$ cat src/rtl/id_instr_queue_pkg.sv
// -----------------------------------------------------------------------------
// common
//   Shared types for the fetch -> decode hand-off.
//   - instruction_type    : raw fetched instruction word
//   - branch_predict_type : prediction info produced by fetch
//   - id_queue_entry_t    : one slot of the decode-input queue
//   - ID_QUEUE_DEPTH      : default number of queue entries
//   The entry layout is fixed at ID_ILEN/ID_XLEN bits. The queue resizes its
//   port values into these fields, so queue XLEN/ILEN should match them.
// -----------------------------------------------------------------------------
package common;

  localparam int ID_QUEUE_DEPTH = 4;
  localparam int ID_XLEN        = 32;
  localparam int ID_ILEN        = 32;

  typedef logic [ID_ILEN-1:0] instruction_type;

  typedef struct packed {
    logic               valid;
    logic               taken;
    logic [ID_XLEN-1:0] target;
  } branch_predict_type;

  typedef struct packed {
    instruction_type    instruction;
    logic [ID_XLEN-1:0] pc;
    branch_predict_type branch;
  } id_queue_entry_t;

endpackage

$ cat src/rtl/id_instr_queue_ptr.sv
// -----------------------------------------------------------------------------
// id_queue_ptr
//   Wrap-around pointer for the decode-input queue. The queue depth is a power
//   of two, so the natural binary rollover gives the wrap for free.
//   Ports:
//     clk   - clock
//     rstn  - synchronous active-low reset (pointer -> 0)
//     clear - synchronous clear (pointer -> 0); has priority over inc
//     inc   - advance pointer by one
//     ptr   - current pointer value
// -----------------------------------------------------------------------------
module id_queue_ptr #(
  parameter int WIDTH = 2
) (
  input  logic             clk,
  input  logic             rstn,
  input  logic             clear,
  input  logic             inc,
  output logic [WIDTH-1:0] ptr
);

  always_ff @(posedge clk) begin
    if (!rstn) begin
      ptr <= '0;
    end else if (clear) begin
      ptr <= '0;
    end else if (inc) begin
      ptr <= ptr + WIDTH'(1);
    end
  end

endmodule

$ cat src/rtl/id_instr_queue.sv
// -----------------------------------------------------------------------------
// id_instr_queue
//   DEPTH-entry FIFO between fetch and the ID stage with valid/ready on both
//   sides. Absorbs decode stalls; a flush (mispredict redirect) drops all
//   queued entries.
//   Ports:
//     clk, rstn              - clock, synchronous active-low reset
//     flush                  - discard all entries (ignores same-cycle push/pop)
//     in_valid / in_ready    - fetch-side handshake
//     in_instruction/pc/branch - entry presented by fetch
//     out_valid / out_ready  - decode-side handshake
//     out_instruction/pc/branch - head entry (don't care while out_valid=0)
//     count, full, empty     - occupancy status
//   Optional feature macro: ID_QUEUE_BYPASS_EN
//     When defined, an empty queue forwards in_* straight to out_* in the same
//     cycle; if decode takes it, nothing is stored.
// -----------------------------------------------------------------------------
module id_instr_queue
  import common::*;
#(
  parameter int DEPTH = ID_QUEUE_DEPTH,
  parameter int XLEN  = 32,
  parameter int ILEN  = 32
) (
  input  logic                       clk,
  input  logic                       rstn,
  input  logic                       flush,
  input  logic                       in_valid,
  output logic                       in_ready,
  input  logic [ILEN-1:0]            in_instruction,
  input  logic [XLEN-1:0]            in_pc,
  input  branch_predict_type         in_branch,
  output logic                       out_valid,
  input  logic                       out_ready,
  output logic [ILEN-1:0]            out_instruction,
  output logic [XLEN-1:0]            out_pc,
  output branch_predict_type         out_branch,
  output logic [$clog2(DEPTH+1)-1:0] count,
  output logic                       full,
  output logic                       empty
);

  localparam int PW = $clog2(DEPTH);
  localparam int CW = $clog2(DEPTH+1);

  id_queue_entry_t mem [DEPTH];

  logic [PW-1:0]   wr_ptr;
  logic [PW-1:0]   rd_ptr;
  logic [CW-1:0]   count_q;
  id_queue_entry_t in_entry;
  id_queue_entry_t out_entry;
  logic            push;
  logic            pop;
  logic            passthru;
  logic            wr_en;
  logic            rd_en;

  assign count = count_q;
  assign full  = (count_q == CW'(DEPTH));
  assign empty = (count_q == '0);

  // Handshake and head selection. in_ready deliberately ignores out_ready:
  // a full queue refuses a push even if decode pops in the same cycle.
  // passthru marks an entry that goes straight from fetch to decode while
  // the queue is empty, so it must neither be stored nor advance rd_ptr.
  always_comb begin
    in_entry  = '{instruction: ID_ILEN'(in_instruction),
                  pc:          ID_XLEN'(in_pc),
                  branch:      in_branch};
    in_ready  = !full;
    out_valid = !empty;
    out_entry = mem[rd_ptr];
    passthru  = 1'b0;
`ifdef ID_QUEUE_BYPASS_EN
    if (empty && !flush) begin
      in_ready  = 1'b1;
      out_valid = in_valid;
      out_entry = in_entry;
      passthru  = in_valid && out_ready;
    end
`endif
    push  = in_valid && in_ready;
    pop   = out_valid && out_ready;
    wr_en = push && !passthru && !flush;
    rd_en = pop && !passthru && !flush;
  end

  assign out_instruction = ILEN'(out_entry.instruction);
  assign out_pc          = XLEN'(out_entry.pc);
  assign out_branch      = out_entry.branch;

  id_queue_ptr #(.WIDTH(PW)) u_wr_ptr (
    .clk   (clk),
    .rstn  (rstn),
    .clear (flush),
    .inc   (wr_en),
    .ptr   (wr_ptr)
  );

  id_queue_ptr #(.WIDTH(PW)) u_rd_ptr (
    .clk   (clk),
    .rstn  (rstn),
    .clear (flush),
    .inc   (rd_en),
    .ptr   (rd_ptr)
  );

  // Occupancy: simultaneous push and pop leaves the count unchanged.
  always_ff @(posedge clk) begin
    if (!rstn) begin
      count_q <= '0;
    end else if (flush) begin
      count_q <= '0;
    end else begin
      case ({wr_en, rd_en})
        2'b10:   count_q <= count_q + CW'(1);
        2'b01:   count_q <= count_q - CW'(1);
        default: count_q <= count_q;
      endcase
    end
  end

  // Storage is never cleared; stale slots are simply unreachable.
  always_ff @(posedge clk) begin
    if (rstn && wr_en) begin
      mem[wr_ptr] <= in_entry;
    end
  end

endmodule

$ cat config.mk
export PLATFORM = ihp-sg13g2
export DESIGN_NAME = id_instr_queue
export DESIGN_NICKNAME = d
export VERILOG_FILES = /design/src/rtl/id_instr_queue_pkg.sv /design/src/rtl/id_instr_queue_ptr.sv /design/src/rtl/id_instr_queue.sv
export SDC_FILE = /design/constraint.sdc
export NUM_CORES = 1
export LEC_CHECK = 0
export BUFFER_PORTS_ARGS = -buffer_cell sg13g2_buf_1
export CAP_MARGIN = 15
export CORE_AREA = 20 20 254 257
export DETAILED_ROUTE_END_ITERATION = 10
export DIE_AREA = 0 0 274 277
export HOLD_SLACK_MARGIN = 0.15
export PLACE_DENSITY = 0.84
export SYNTH_ARGS = -nofsm -noshare
export SYNTH_HDL_FRONTEND = slang
export SYNTH_HIERARCHICAL = 1
export SYNTH_SLANG_ARGS = --single-unit
$ cat constraint.sdc
create_clock -name clk -period 2.7 [get_ports clk]
set_input_delay 0.135 -clock clk [delete_from_list [all_inputs] [get_ports clk]]
set_output_delay 0.135 -clock clk [all_outputs]
set_load 0.01 [all_outputs]
$ cat ihp-sg13g2_excerpts/config.mk
# From ihp-sg13g2/config.mk (excerpt)
# A value set with ?= is a default, which the design's own settings replace.
export DONT_USE_CELLS += \
sg13g2_lgcp_1 \
sg13g2_sighold \
sg13g2_slgcp_1 \
sg13g2_dfrbp_2
export IO_PLACER_V ?= Metal2
export IO_PLACER_H ?= Metal3
export MIN_ROUTING_LAYER    ?= Metal2
export MAX_ROUTING_LAYER    ?= Metal5
$ cat ihp-sg13g2_excerpts/tech.lef
# From ihp-sg13g2/lef/sg13g2_tech.lef (excerpt)
LAYER Metal2
  TYPE ROUTING ;
  DIRECTION VERTICAL ;
  PITCH 0.48 ;
  WIDTH 0.20 ;
END Metal2
LAYER Metal3
  TYPE ROUTING ;
  DIRECTION HORIZONTAL ;
  PITCH 0.42 ;
  WIDTH 0.20 ;
END Metal3
LAYER Metal4
  TYPE ROUTING ;
  DIRECTION VERTICAL ;
  PITCH 0.48 ;
  WIDTH 0.20 ;
END Metal4
LAYER Metal5
  TYPE ROUTING ;
  DIRECTION HORIZONTAL ;
  PITCH 0.42 ;
  WIDTH 0.20 ;
END Metal5
# From ihp-sg13g2/lef/sg13g2_stdcell.lef (excerpt)
SITE CoreSite
  CLASS CORE ;
  SIZE 0.48 BY 3.78 ;
END CoreSite
$ cat ihp-sg13g2_excerpts/setRC.tcl
# From ihp-sg13g2/setRC.tcl (excerpt)
# Resistance in kohm and capacitance in pF, per um of wire. Final timing uses extracted values instead.
set_layer_rc -layer Metal2 -resistance 2.53519E-03 -capacitance 1.69121E-04
set_layer_rc -layer Metal3 -resistance 1.54329E-03 -capacitance 1.82832E-04
set_layer_rc -layer Metal4 -resistance 6.31424E-04 -capacitance 1.66454E-04
set_layer_rc -layer Metal5 -resistance 6.84051E-04 -capacitance 8.57431E-05
set_wire_rc -signal -resistance 2.07259E-03 -capacitance 1.73072E-04
set_wire_rc -clock -resistance 2.48603E-03 -capacitance 1.44812E-04
$ cat ihp-sg13g2_excerpts/cells.lib
/* Parts of the Liberty data used for synthesis and timing (excerpt, values as in the source). It
   holds, for a selection of cell families, the type with the most total area after synthesis (run
   1). It also covers part of the worst setup path after layout (run 1). Delay tables are given for
   some arcs of that path, cut to the rows and columns near its slews and loads. Of an arc's
   conditions, only those that set its delay on the path are kept. The other tables are samples, cut
   to their first index points. Everything else is left out. */
/* ihp-sg13g2/lib/sg13g2_stdcell_typ_1p20V_25C.lib */
library (sg13g2_stdcell_typ_1p20V_25C) {
  delay_model : table_lookup;
  capacitive_load_unit (1,pf);
  leakage_power_unit : "1pW";
  time_unit : "1ns";
  voltage_unit : "1V";
  input_threshold_pct_fall : 50;
  input_threshold_pct_rise : 50;
  nom_temperature : 25;
  nom_voltage : 1.2;
  output_threshold_pct_fall : 50;
  output_threshold_pct_rise : 50;
  slew_lower_threshold_pct_fall : 20;
  slew_lower_threshold_pct_rise : 20;
  slew_upper_threshold_pct_fall : 80;
  slew_upper_threshold_pct_rise : 80;
  operating_conditions (sg13g2_stdcell_typ_1p20V_25C) {
    process : 1;
    temperature : 25;
    voltage : 1.2;
  }
  power_lut_template (POWER_7x7ds1) {
    variable_1 : input_transition_time;
    variable_2 : total_output_net_capacitance;
  }
  lu_table_template (TIMING_DELAY_7x7ds1) {
    variable_1 : input_net_transition;
    variable_2 : total_output_net_capacitance;
  }
  power_lut_template (passive_POWER_7x1ds1) {
    variable_1 : input_transition_time;
  }
  cell (sg13g2_buf_1) {
    area : 7.2576;
    pin (X) {
      direction : "output";
      function : "A";
      max_capacitance : 0.3;
      timing () {
        related_pin : "A";
        timing_sense : positive_unate;
        timing_type : combinational;
        cell_fall (TIMING_DELAY_7x7ds1) {
          index_1 ("0.0186, 0.0966, 0.174");
          index_2 ("0.001, 0.0234");
          values ( \
            "0.0526983, 0.107891", \
            "0.0854813, 0.142136", \
            "0.105421, 0.163464" \
          );
        }
      }
    }
    pin (A) {
      direction : "input";
      capacitance : 0.00226339;
    }
  }
  cell (sg13g2_buf_2) {
    area : 9.072;
    pin (X) {
      direction : "output";
      function : "A";
      max_capacitance : 0.6;
      timing () {
        related_pin : "A";
        timing_sense : positive_unate;
        timing_type : combinational;
        cell_rise (TIMING_DELAY_7x7ds1) {
          index_1 ("0.0186, 0.0966, 0.174, 0.3294");
          index_2 ("0.078, 0.1296, 0.216");
          values ( \
            "0.169967, 0.241918, 0.362315", \
            "0.20844, 0.280341, 0.400506", \
            "0.234213, 0.306203, 0.42641", \
            "0.272788, 0.344359, 0.46425" \
          );
        }
      }
    }
    pin (A) {
      direction : "input";
      capacitance : 0.00261926;
    }
  }
  cell (sg13g2_buf_8) {
    area : 23.5872;
    cell_leakage_power : 692.69;
    pin (X) {
      direction : "output";
      function : "A";
      max_capacitance : 2.4;
      timing () {
        related_pin : "A";
        timing_sense : positive_unate;
        timing_type : combinational;
        cell_rise (TIMING_DELAY_7x7ds1) {
          index_1 ("0.174, 0.3294, 0.6408");
          index_2 ("0.001, 0.1872, 0.312");
          values ( \
            "0.118276, 0.194256, 0.23788", \
            "0.153844, 0.234287, 0.277558", \
            "0.202884, 0.292883, 0.335451" \
          );
        }
      }
    }
    pin (A) {
      direction : "input";
      capacitance : 0.00856578;
    }
  }
  cell (sg13g2_dfrbpq_1) {
    area : 48.9888;
    cell_leakage_power : 510.516;
    pin (Q) {
      direction : "output";
      function : "IQ";
      max_capacitance : 0.3;
      timing () {
        related_pin : "CLK";
        timing_sense : non_unate;
        timing_type : rising_edge;
        cell_rise (TIMING_DELAY_7x7ds1) {
          index_1 ("0.0186, 0.0966");
          index_2 ("0.0648, 0.108");
          values ( \
            "0.336742, 0.456284", \
            "0.374646, 0.494267" \
          );
        }
      }
    }
    pin (CLK) {
      direction : "input";
      capacitance : 0.00276968;
      internal_power () {
        rise_power (passive_POWER_7x1ds1) {
          index_1 ("0.0186, 0.0966");
          values ( \
            "0.0110468, 0.0106605" \
          );
        }
      }
    }
    pin (D) {
      direction : "input";
      capacitance : 0.00141962;
    }
    pin (RESET_B) {
      direction : "input";
      capacitance : 0.00508666;
    }
    ff (IQ,IQN) {
      clear : "RESET_B'";
      clocked_on : "CLK";
      next_state : "D";
    }
  }
  cell (sg13g2_mux2_1) {
    area : 18.144;
    cell_leakage_power : 246.339;
    pin (X) {
      direction : "output";
      function : "(!S*A0)+(S*A1)";
      max_capacitance : 0.3;
      internal_power () {
        related_pin : "S";
        rise_power (POWER_7x7ds1) {
          index_1 ("0.0186, 0.0966, 0.174");
          index_2 ("0.001, 0.0234, 0.039");
          values ( \
            "0.00907677, 0.00945737, 0.00948487", \
            "0.00898543, 0.00934673, 0.00940513", \
            "0.00895423, 0.00924473, 0.00930633" \
          );
        }
      }
    }
    pin (A0) {
      direction : "input";
      capacitance : 0.00278055;
    }
    pin (A1) {
      direction : "input";
      capacitance : 0.00288461;
    }
    pin (S) {
      direction : "input";
      capacitance : 0.00505031;
    }
  }
  cell (sg13g2_mux4_1) {
    area : 38.1024;
    pin (X) {
      direction : "output";
      function : "(A0*(!S0*!S1))+(A1*(S0*!S1))+(A2*(!S0*S1))+(A3*(S0*S1))";
      max_capacitance : 0.3;
      timing () {
        related_pin : "S0";
        timing_sense : negative_unate;
        timing_type : combinational;
        when : "(A2 * !A3 * S1)";
        cell_fall (TIMING_DELAY_7x7ds1) {
          index_1 ("0.174, 0.3294, 0.6408");
          index_2 ("0.001, 0.0234, 0.039");
          values ( \
            "0.259685, 0.3404, 0.380296", \
            "0.296848, 0.377372, 0.417106", \
            "0.352369, 0.433161, 0.472763" \
          );
        }
      }
    }
    pin (A0) {
      direction : "input";
      capacitance : 0.0027824;
    }
    pin (A1) {
      direction : "input";
      capacitance : 0.00275974;
    }
    pin (A2) {
      direction : "input";
      capacitance : 0.00278105;
    }
    pin (A3) {
      direction : "input";
      capacitance : 0.00284281;
    }
    pin (S0) {
      direction : "input";
      capacitance : 0.00824878;
    }
    pin (S1) {
      direction : "input";
      capacitance : 0.00501805;
    }
  }
}
# --- The excerpt's cells in the synthesized netlist (run 1) ---
synth_cells_by_type:
  columns: ["cell_type", "n", "area_um2"]
  rows:
  - ["dfrbpq_1", 399, 19546.5]
  - ["mux2_1", 377, 6840.3]
  - ["mux4_1", 98, 3734.0]
  - ["buf_8", 34, 802.0]
  - ["buf_2", 13, 117.9]
  - ["buf_1", 11, 79.8]
  - ["other types (24)", 81, 1433.4]
  - ["total", 1013, 32554.0]

# --- Slew, load and delay along the final worst setup path (run 1) ---
# With extracted wires. A load is pins plus wire; the timer also models wire resistance, so a delay can differ from the table's value at that load.
layout_path_start:
  path_type: "flip-flop to output port"
  launch_clock_arrival_ns: 0.3266
layout_path_arcs:
  columns: ["cell_type", "arc", "edges", "wire_delay_in_ns", "input_slew_ns", "fanout", "output_load_pF", "arc_delay_ns"]
  rows:
  - ["dfrbpq_1", "CLK to Q", "rise to rise", 0.0000, 0.0273, 7, 0.0695, 0.3525]
  - ["buf_8", "A to X", "rise to rise", 0.0011, 0.2850, 7, 0.0554, 0.1663]
  - ["buf_2", "A to X", "rise to rise", 0.0019, 0.0496, 8, 0.0956, 0.2083]
  - ["buf_2", "A to X", "rise to rise", 0.0030, 0.2000, 7, 0.0883, 0.2534]
  - ["mux4_1", "S0 to X", "rise to fall", 0.0029, 0.1855, 1, 0.0117, 0.3010]
  - ["buf_1", "A to X", "fall to fall", 0.0002, 0.0656, 1, 0.0154, 0.1082]
layout_capture:
  arrival_ns: 1.7257
  required_time_ns: 2.5650
  setup_slack_ns: 0.8393

==> results of run 1 <==
[kinds of logic after synthesis]
family / after synthesis / synth area share [%]
AOI/OAI and AO/OA: 7 / 0.2118
xor gates and xnor gates: 4 / 0.1784
buffers and inverters: 75 / 4.966
DFF: 399 / 60.04
muxes: 491 / 33.46
other: 3 / 0.06688
and+or+nand+nor: 34 / 1.070
[routing by layer]
layer / share of wire, % / global-route usage [%] / vias up
Metal4: 0.95 / 0.1536 / 0
Metal5: 0 / 0 / -
Metal3: 43 / 15.21 / 83
Metal1: - / - / 5441
Metal2: 56 / 24.30 / 4766
[per-stage QoR]
stage	worst slack, ns	cells	util, %	cell area (µm²)
2_1_floorplan	1.435	1409	-	35430
3_3_place_gp	0.9199	1652	67.23	36240
3_5_place_dp	0.8636	1652	67.23	36240
4_1_cts	0.7997	1819	75.40	40640
5_1_grt	0.7220	1819	75.40	40640
6_report	0.8393	1819	75.40	40640
[sequential cells by signal, indices dropped and copies added (netlist names)]
register      cells
u_rd_ptr/ptr      2
u_wr_ptr/ptr      2
count             3
mem             392
[final cells by class]
cell class | count | area (µm²)
Fill cell | 1839 | 13260
Inverter | 4 | 27.22
Clock inverter | 1 | 5.443
Clock buffer | 65 | 2752
Sequential cell | 399 | 19550
Timing Repair Buffer | 415 | 4046
Tie cell | 399 | 2896
Multi-Input combinational cell | 536 | 11370
[power groups by stage]
stage / Clock, mW / Combinational (mW) / Sequential [mW]
floorplan: 0 / 0.740 / 8.91
global placement: 0 / 1.04 / 8.97
detailed placement: 0 / 1.06 / 8.99
CTS: 4.94 / 1.17 / 8.93
global route: 5.12 / 1.28 / 8.96
finish: 4.91 / 1.17 / 8.93
[cells in the mapped netlist, drive strengths merged]
cell type,instances
nand3,2
nor3,2
nand2b,6
nor4,4
xor2,2
inv,4
and4,1
a21oi,5
buf,71
or3,1
mux2,393
nand2,3
nor2b,5
xnor2,2
and3,1
dfrbpq,399
a221oi,1
o21ai,1
mux4,98
nor2,9
tiehi,3
[how the worst max path moves through the flow]
stage	from	to	slack [ns]
5_1_grt	u_rd_ptr/ptr[0]	out_instruction[13]	0.72
2_1_floorplan	count[2]	mem[3][77]	1.43
3_3_place_gp	count[2]	mem[1][79]	0.92
6_report	u_rd_ptr/ptr[0]	out_instruction[13]	0.84
4_1_cts	u_rd_ptr/ptr[0]	out_instruction[19]	0.80
3_5_place_dp	count[2]	mem[1][69]	0.86
[worst max-delay path: cells and delay by family (launching register included)]
family	cells	cell delay, ns
buffers and inverters	4	0.74
DFF	1	0.35
muxes	1	0.30
==> results summary, run 1 <==
The flow ran to the end, and the final reports show no timing, DRC or antenna violations. Once the clock tree was built, the setup fixing pass inserted 0 buffers. Data arrives at the worst endpoint at roughly 1.7 ns. The number of clock buffers added by TritonCTS is 59. Walking the worst path, the cells encountered are buf_8, buf_2, buf_2, mux4_1, buf_1. The number of cells produced by synthesis is a little over 1000. For hold timing, the worst endpoint is count[0]. In the final routing, the length of wire on Metal2 measures 31570 µm. The worst clock skew is between 0.008 and 0.009 ns. The number of clock sinks came out at between 300 and 400. The die outline width is 274 µm. The part of the power in registers came out at between 50% and 60%. Summed over its instances, the top area cell type makes up ~60% of the synthesized netlist area. The maximum level of the CTS H-tree is 3. The path class of the tightest hold or removal check is primary input to flip-flop. The top cell types in the final layout, fill and taps aside, are 399 x dfrbpq_1, 399 x tiehi, 377 x mux2_1. The effective utilization at floorplan is 60.40%. The area of the die is roughly 76000 µm². Port buffering added 207 buffers. The detail route stage leaves a number of antenna-violating nets equal to 0. The number of tap cells added at floorplan is 0. Counting cells, the worst reg-to-reg path comes to 6. After synthesis the netlist holds a flip-flop and latch count of ~400.

Setup repair after global routing left no endpoint under its margin. The sum of overflow across all layers after global routing came out at 0. The diode insertion count for antenna repair came out at 0. The worst hold margin is about 0.21 ns. The largest net degree at the start of global routing came out at 9. The largest buffer count on any clock path is 3. The total net switching power came out at about 2.4 mW. In this run the cell area of the synthesized design comes to between 30000 and 40000 µm².

The number of antenna violations at the first check in global routing is 0. IR analysis of the VDD net gives a maximum drop of 0.005673 V. The share of total power in the clock network is about 33%. At the pin with the least slew margin, the transition time is between 0.5 and 0.6 ns. The combinational share of power is 7.8%.

The final count of pins violating max slew is 0. Clock-pin slew was measured on the worst setup and hold paths at about 0.030 ns. The HPWL after detailed placement is 41550 µm. For this design, the CTS-stage hold fixing added about 100 buffers. The count of synthesis-stage warnings from yosys is 5. The number of rows created at floorplan came out at a little over 60. The data required time at the worst endpoint is roughly 2.6 ns. The initial DRC count is 351. The tree is rooted in a buf_8. The internal portion of the total power is roughly 13 mW.

The slowest stage of the critical path belongs to the cell dfrbpq_1. The leakage power figure came out at roughly 1200 nW. The number of endpoints failing setup at the final stage is 0. The source-to-sink clock delay at the later pin of the worst-skew pair is about 0.33 ns. The post-layout total power came out at 15.02 mW.

The number of nets at the end of the flow is ~1900. Global routing used ~9.7% of the available tracks. The Metal4 routed wirelength is between 500 and 600 µm.

The worst register-to-register path ends at mem[1][69]. The post-cts gate resize count is 0. The switching portion of total power is around 16%. The worst setup path is launched from a flip-flop.

The I/O pin count came out at between 200 and 250. The growth of design area from synthesis to finish came out at 24.85%. The wire length per cell came out at 31.02 µm. The post-synthesis cell type count is 30. The hold violation count in the final report was 0. In the routed layout, each cell is associated on average with a via count of between 5 and 6. Of the cells placed in the final design, the portion with a size suffix greater than 1 is roughly 6.5%.

The startpoint identified for the worst hold timing path is in_valid. The number of global-route vias before repair is about 12000. The final route contains approximately 10000 vias. The library cell appearing most often on the critical path is buf_2. The max-fanout violation count is 0. The maximum fanout along the worst path is 8. The standard cell core area is roughly 54000 µm². The setup check on the worst reg-to-reg path leaves a slack of 0.88 ns. The final worst-path cycle share is between 60 and 70%. The cell depth of the worst min-delay path came out at 5. The highest achievable clock rate came out at between 500 and 600 MHz. Power spread over the standard cell area amounts to 369.5 nW/µm². Headroom to the max-slew limit came out at between 70% and 80%.

The total wire length after detailed routing came out at roughly 56000 µm. The average instance in the mapped netlist occupies between 30 and 40 µm². The biggest area contributor in the post-synthesis netlist is dfrbpq_1. After synthesis, the cell types taking the most area are dfrbpq_1 60%, mux2_1 21%, mux4_1 11%. The routed wire length on Metal3 is between 20000 and 25000 µm. The delay of the slowest cell on the worst path is ~0.35 ns. By startpoint and endpoint, the worst setup path is classified as flip-flop to output pin. The number of optimization iterations in the first detailed-route pass came out at 4. The worst setup path is captured at an output pin. The accumulated negative setup slack came out at 0 ns. The final weighted congestion in routability-driven placement is approximately 0.54. The startpoint identified for the worst register-to-register timing path is count[2].

The final routed DRC violation total is 0. The fraction of the yosys area taken by sequential cells came out at around three fifths. The TritonCTS clock tree is built. The first global-routing pass estimated between 80000 and 90000 µm of wire. The routed design could run at a clock period as short as around 1.9 ns. The number of max-cap violations came out at 0. The height of the chip is around 280 µm.
(Power assumes the default switching activity.)
==> inputs of run 2 (changes only) <==
--- a/config.mk
+++ b/config.mk
@@ -7,11 +7,11 @@
 export LEC_CHECK = 0
 export BUFFER_PORTS_ARGS = -buffer_cell sg13g2_buf_1
 export CAP_MARGIN = 15
-export CORE_AREA = 20 20 254 257
+export CORE_AREA = 20 20 272 275
 export DETAILED_ROUTE_END_ITERATION = 10
-export DIE_AREA = 0 0 274 277
+export DIE_AREA = 0 0 292 295
 export HOLD_SLACK_MARGIN = 0.15
-export PLACE_DENSITY = 0.84
+export PLACE_DENSITY = 0.77
 export SYNTH_ARGS = -nofsm -noshare
 export SYNTH_HDL_FRONTEND = slang
 export SYNTH_HIERARCHICAL = 1
==> constraint.sdc (replaced) <==
create_clock -name clk -period 1.5 [get_ports clk]
set_input_delay 0.075 -clock clk [delete_from_list [all_inputs] [get_ports clk]]
set_output_delay 0.075 -clock clk [all_outputs]
set_load 0.01 [all_outputs]
==> run 2 against run 1 <==
- flip-flop and latch count is the same
- combinational power grew 80%
- count of clock-buffer cells in the layout is the same
- critical path depth grew 2
- worst hold slack gained 0.11 ns
- via count shrank 0.57%
- setup slack lost 0.73 ns
- utilization shrank 9.9 points
- critical endpoint is now mem[0][19]
- largest power group unchanged
==> results summary, run 2 (synthesis gave the netlist of run 1 again) <==
The transition time at the pin with the least slew margin is 0.3172 ns (-0.2075 ns). The standard cell core area came to 62750 µm² (+16%). The number of clock sinks was 399 (unchanged). The worst hold margin is 0.3143 ns (+0.1057 ns). Setup repair after global routing left no endpoint under its margin. In the layout the commonest cells are 399 x dfrbpq_1, 399 x tiehi, 377 x mux2_1. The final routed DRC violation total is 0 (unchanged). The I/O pin count is 208 (unchanged).

The wire length of the first global-routing pass came to 86080 µm (-1.2%). The effective utilization at floorplan came out at 51.88% (-8.5 points). The normalized max-slew margin is 87.35% (+8.3 points). The max-fanout violation count came to 0 (unchanged). The largest buffer count on any clock path came out at 3 (unchanged).

The run finished with clean final reports. The maximum fanout along the worst path is 8 (unchanged). The die outline width is 292 µm (+6.6%).

The data required time at the worst endpoint is 1.72 ns (-0.85 ns). The HPWL after detailed placement is 42050 µm (+1.2%). The CTS clock-pin slew for the worst setup and hold paths came out at 0.03 ns (about the same).

The worst clock skew is 0.008509 ns (-0.0001408 ns). The number of optimization iterations in the first detailed-route pass came out at 4 (unchanged). The total wire length after detailed routing came out at 56470 µm (about the same). The number of nets at the end of the flow came out at 1931 (+0.73%). The hold violation count in the final report is 0 (unchanged). The power per unit of standard cell area came to 657.4 nW/µm² (+78%). The source-to-sink clock delay at the later pin of the worst-skew pair was 0.34 ns (about the same). The total vias in the final route is 10230 (-0.57%). The number of endpoints failing setup at the final stage was 0 (unchanged). The diode insertion count for antenna repair is 0 (unchanged). The height of the chip is 295 µm (+6.5%). The startpoint kind of the worst setup timing path is a flip-flop. The number of antenna violations at the first check in global routing came to 0 (unchanged). The number of rows created at floorplan is 66 (+8.2%). The layout cell share with drive strength beyond 1 is 8.674% (+2.2 points). The worst path uses 92.56% of the clock period. The maximum level of the CTS H-tree came out at 3 (unchanged). The worst setup path is of the flip-flop to flip-flop kind.

The accumulated negative setup slack came out at 0 ns (unchanged). The flip-flop count of the largest register, all copies and words added came out at 392 (unchanged). The tree is rooted in a buf_8.

The final weighted congestion in routability-driven placement came out at 0.5298 (-2.6%). The initial DRC count came out at 419 (+19%). The number of routed nets with antenna violations is 0 (unchanged). The worst supply voltage drop on vdd was 0.009809 V (+73%).

The via density per instance came out at 5.582 (-1.3%). The leakage power figure is 1702 nW (+43%). The number of fill cells in the layout came out at 2597 (+41%). TritonCTS built the clock tree. The growth of design area from synthesis to finish is 26.33%. The delay of the slowest cell on the worst path came out at 0.26 ns (-0.09 ns). The number of max-cap violations came to 0 (unchanged). The number of global-route vias before repair is 11490 (-3.1%).

The number of buffers inserted during clock tree synthesis is 59 (unchanged). The post-CTS setup buffer count came out at 0 (unchanged). The cell that appears most often on the critical path is nor2b_2.

The tightest min-delay check is of the flip-flop to flip-flop type. The area of the die is 86140 µm² (+13%). The worst setup path is captured at a flip-flop.

The register with the most flip-flops in the final layout is mem. Traced cell by cell, the critical path runs through nor2b_2, nor2b_2, nor4_2, buf_4, buf_8, buf_2, mux2_1. For the finished layout, the period the worst path requires is approximately 1.4 ns. The all-layer global routing usage was 8.534% (-1.1 points). The critical path arrival is 1.61 ns (-0.12 ns). The largest net degree at the start of global routing is 9 (unchanged).

The sum of overflow across all layers after global routing was 0 (unchanged). The number of tap cells added at floorplan came out at 0 (unchanged). The final count of pins violating max slew is 0 (unchanged). The post-layout total power was 27.04 mW (+80%). The highest achievable clock rate came out at 720.3 MHz. The wire length per cell is 30.81 µm (-0.67%). The largest individual stage delay along the critical path comes from the cell dfrbpq_1. The number of input and output port buffers inserted is 207 (unchanged).
==> run 2: changes by cell type in the layout (fill, tap and decap cells not counted) <==
cell	delta
buf_8	+14
buf_4	+16
buf_2	+11
buf_1	-29
dlygate4sd3_1	+2
==> run 2: final cells by class <==
type | instances | area [µm²] | share of cell area [%]
inverters | 4 | 27.22 | 0.06618
repair buffers | 429 | 4531 | 11.02
clock buffers | 65 | 2752 | 6.693
clock inverters | 1 | 5.443 | 0.01324
multi-input cells | 536 | 11370 | 27.64
flip-flops and latches | 399 | 19550 | 47.53
tie cells | 399 | 2896 | 7.041
==> run 2: through the flow <==
stage | instance area (µm²) | utilization (%) | worst slack, ns | instances
4_1_cts | 41100 | 65.50 | 0.01294 | 1833
5_1_grt | 41130 | 65.54 | 0.002960 | 1833
2_1_floorplan | 35430 | - | 0.2346 | 1409
3_3_place_gp | 36660 | 58.42 | 0.1412 | 1664
6_report | 41130 | 65.54 | 0.1116 | 1833
3_5_place_dp | 36660 | 58.42 | 0.1107 | 1664
==> run 2: layer usage <==
metal / global-route usage (%) / wire length (µm)
Metal5: 0 / 0
Metal4: 0 / 423
Metal3: 13.25 / 24160
Metal2: 21.84 / 31890
==> run 2: timing repair <==
action,in CTS,in global routing
setup endpoints to repair,0,33
resized for setup,0,8
hold buffers,103,0
hold endpoints to repair,399,0
==> run 2: worst paths after layout <==
kind | from | to | slack (ns) | depth (start not counted)
min reg2reg | mem[2][72] | mem[2][72] | 0.31 | 1
max reg2reg | count[0] | mem[0][19] | 0.11 | 7
max | count[0] | mem[0][19] | 0.11 | 7
min | mem[2][72] | mem[2][72] | 0.31 | 1
==> run 2: critical path, delay by kind of cell, from the launching register on <==
| family | cells | cell delay, ns |
|---|---|---|
| buffers and inverters | 3 | 0.43 |
| and+or+nand+nor | 3 | 0.38 |
| DFF | 1 | 0.26 |
| muxes | 1 | 0.19 |
==> run 2: report_power, final <==
part	internal (mW)	switching, mW
Clock	5.82	3.04
Sequential	15.7	0.355
Combinational	1.26	0.847
==> inputs of run 3 (changes only) <==
--- a/config.mk
+++ b/config.mk
@@ -5,13 +5,14 @@
 export SDC_FILE = /design/constraint.sdc
 export NUM_CORES = 1
 export LEC_CHECK = 0
+export ABC_AREA = 1
 export BUFFER_PORTS_ARGS = -buffer_cell sg13g2_buf_1
 export CAP_MARGIN = 15
-export CORE_AREA = 20 20 272 275
+export CORE_AREA = 20 20 275 278
 export DETAILED_ROUTE_END_ITERATION = 10
-export DIE_AREA = 0 0 292 295
+export DIE_AREA = 0 0 295 298
 export HOLD_SLACK_MARGIN = 0.15
-export PLACE_DENSITY = 0.77
+export PLACE_DENSITY = 0.78
 export SYNTH_ARGS = -nofsm -noshare
 export SYNTH_HDL_FRONTEND = slang
 export SYNTH_HIERARCHICAL = 1
==> run 3 against run 2 <==
- clock skew shrank 0.0016 ns
- register-to-register slack gained 0.02 ns
- sequential share of layout area shrank 1.9 points
- global-route usage grew 1.5 points
- die area grew 2.1%
- final area grew 4.3%
- routed wire length grew 22%
- worst hold slack lost 0.027 ns
- sequential power is essentially flat
- synthesized cell count grew 97%
- critical path type is now flip-flop to output pin
- critical endpoint is now out_instruction[27]
- combinational power shrank 10%
==> results summary, run 3 <==
The flow ran to the end, and the final reports show no timing, DRC or antenna violations. The height of the chip is 298 µm (+1.0%). The number of global-route vias before repair came out at 16300 (+42%). The minimum clock period after layout came out at 1.417 ns (+0.02862 ns). The number of nets at the end of the flow came out at 2982 (+54%). The number of buffers inserted during clock tree synthesis was 59 (unchanged). The post-layout total power is 26.77 mW (-1.0%). The final worst-path cycle share came out at 94.47% (+1.9 points).

The core utilization of the finished layout came to 66.56% (+1.0 points). The critical path class is flip-flop to output pin. The cell sitting at the root of the clock tree is a buf_8. The worst clock skew came out at 0.006955 ns (-0.001554 ns).

The maximum level of the CTS H-tree is 3 (unchanged). Setup repair after global routing could not meet its margin everywhere. The hold violation count in the final report was 0 (unchanged). The library cell used most frequently in the layout, excluding fill and tap cells, is nand2_1. After synthesis, the cell types taking the most area are dfrbpq_1 57%, nand2_1 13%, o21ai_1 10%. The wire length per cell came out at 23.88 µm (-22%). The number of input and output port buffers inserted is 207 (unchanged). STA classifies the critical path startpoint as a flip-flop.

The accumulated negative setup slack was 0 ns (unchanged). The HPWL after detailed placement is 51270 µm (+22%). The I/O pin count is 208 (unchanged). The CTS clock-pin slew for the worst setup and hold paths came out at 0.03 ns (about the same).

The number of routed nets with antenna violations is 0 (unchanged). The normalized max-slew margin came to 89.86% (+2.5 points). In the synthesized netlist the dominant register cell turns out to be dfrbpq_1. The total wire length after detailed routing is 68880 µm (+22%). The layout cell share with drive strength beyond 1 came out at 7.767% (-0.91 points). TritonCTS built the clock tree.

The maximum fanout along the worst path was 8 (unchanged). The flip-flop count of the largest register, all copies and words added is 392 (unchanged). The max-fanout violation count is 0 (unchanged). The final weighted congestion in routability-driven placement is 0.5292 (-0.11%). The number of max-cap violations was 0 (unchanged). The diode insertion count for antenna repair came to 0 (unchanged). The worst supply voltage drop on vdd was 0.01710 V (+74%). The all-layer global routing usage was 10.01% (+1.5 points). The wire length of the first global-routing pass came to 107100 µm (+24%). The delay of the slowest cell on the worst path is 0.23 ns (-0.03 ns).

The area of the mapped netlist is 34030 µm² (+4.5%). The count of synthesis-stage warnings from yosys is 5 (unchanged). The number of endpoints failing setup at the final stage came out at 0 (unchanged). The effective utilization at floorplan was 52.82% (+0.95 points). The largest buffer count on any clock path was 3 (unchanged). mem holds more flip-flops than any other register. The power per unit of standard cell area is 624.2 nW/µm² (-5.1%). The number of clock sinks is 399 (unchanged). The number of antenna violations at the first check in global routing is 0 (unchanged). The initial DRC count came out at 874 (+110%).

Walking the worst path, the cells encountered are inv_4, buf_8, buf_2, buf_2, nand2_1, a22oi_1, buf_1. The growth of design area from synthesis to finish is 26.00%. The final count of pins violating max slew came out at 0 (unchanged). The post-synthesis cell type count is 22 (-27%). The via density per instance came to 5.579 (about the same). In the layout the commonest cells are 601 x nand2_1, 399 x tiehi, 395 x dfrbpq_1. The min-delay analysis places its worst path in the category flip-flop to flip-flop. The number of register bits inferred by synthesis is 399 (unchanged). The top-area cell type share of the netlist area is 57.44% (-2.6 points). The critical path arrival came out at 1.34 ns (-0.27 ns). The number of cells produced by synthesis came to 1992 (+97%). The area of the die is 87910 µm² (+2.1%).

The number of fill cells in the layout is 2996 (+15%). The number of tap cells added at floorplan came out at 0 (unchanged). By count the netlist is led by 601 x nand2_1, 399 x dfrbpq_1, 393 x o21ai_1. The final routed DRC violation total was 0 (unchanged).

The worst hold margin is 0.2874 ns (-0.02685 ns). STA classifies the critical path endpoint as an output pin. The number of rows created at floorplan came to 67 (+1.5%).

The die outline width came out at 295 µm (+1.0%). The slowest cell on the critical path is dfrbpq_2. The largest net degree at the start of global routing is 9 (unchanged). By instance count, the leading cell after synthesis is nand2_1. The source-to-sink clock delay at the later pin of the worst-skew pair is 0.34 ns (about the same). The fraction of the yosys area taken by sequential cells is 57.44% (-2.6 points).

The sum of overflow across all layers after global routing is 0 (unchanged). The number of optimization iterations in the first detailed-route pass came out at 4 (unchanged). The total vias in the final route is 16090 (+57%). The cell type with the highest aggregate area in the netlist is dfrbpq_1. The transition time at the pin with the least slew margin came out at 0.2542 ns (-0.06305 ns). The data required time at the worst endpoint is 1.42 ns (-0.30 ns). The highest achievable clock rate is 705.7 MHz (-2.0%).

The library cell appearing most often on the critical path is buf_2. The synthesized area divided by synthesized cell count is 17.09 µm² (-47%). The standard cell core area came out at 64430 µm² (+2.7%). The leakage power figure came out at 1647 nW (-3.3%).
==> run 3: changes by cell type after synthesis, sizes merged, moves of 3 or more <==
cell,previous run,this run
a21oi,5,198
a22oi,0,98
buf,71,152
inv,4,110
mux2,393,0
mux4,98,0
nand2,3,609
nand3,2,5
nor2b,5,10
nor4,4,0
o21ai,1,393
==> run 3: cell families after synthesis <==
logic type,Yosys count,share of synthesized area (%)
AO/OA/AOI/OAI,689,18.88
buffers and inverters,262,9.714
flip-flops,399,57.44
other,3,0.06398
AND/OR/NAND/NOR,639,13.90
==> run 3: metrics by stage <==
step / worst slack (ns) / instances / area (µm²)
global placement: 0.1536 / 2706 / 38080
detailed placement: 0.02136 / 2709 / 38100
CTS: -0.006405 / 2880 / 42640
global route: -0.06668 / 2884 / 42880
finish: 0.08298 / 2884 / 42880
floorplan: 0.3653 / 2388 / 36910
==> run 3: critical path, delay by kind of cell (launching register included) <==
family | cells | cell delay (ns)
buffers and inverters | 5 | 0.59
flip-flops | 1 | 0.23
AND/OR/NAND/NOR | 1 | 0.06
AO/OA/AOI/OAI | 1 | 0.13
==> run 3: path summary, 6_finish.rpt <==
check             startpoint                   to  slack, ns  cells past startpoint
max          u_rd_ptr/ptr[0]  out_instruction[27]       0.08                      7
min               mem[2][62]           mem[2][62]       0.29                      2
max reg2reg         count[0]           mem[1][69]       0.13                     12
min reg2reg       mem[2][62]           mem[2][62]       0.29                      2
==> run 3: what timing repair did <==
item | 4_1_cts | 5_1_grt
endpoints found under the hold margin | 399 | 0
pin swaps | 1 | 8
hold buffers | 103 | 0
setup buffers | 2 | 4
cloned | 0 | 0
endpoints found under the setup margin | 98 | 178
resized for setup | 33 | 62
==> run 3: metal layers <==
metal / vias up / track usage, % / wire [µm]
Metal1: 8353 / - / -
Metal2: 7337 / 25.61 / 37800
Metal3: 397 / 15.19 / 28590
Metal4: 2 / 0.2121 / 2486
Metal5: - / 0 / 3
==> run 3: final cells by class <==
class	instances	area (µm²)	share of cell area, %
Tie cell	399	2896	6.753
Inverter	110	607.8	1.417
Clock inverter	1	5.443	0.01269
Timing Repair Buffer	582	5902	13.76
Sequential cell	399	19550	45.60
Clock buffer	65	2752	6.418
Multi-Input combinational cell	1328	11170	26.04
==> run 3: power breakdown <==
group / total [mW] / switching [mW] / internal [mW]
Combinational: 1.90 / 1.10 / 0.805
Sequential: 16.0 / 0.336 / 15.6
Clock: 8.88 / 3.06 / 5.82
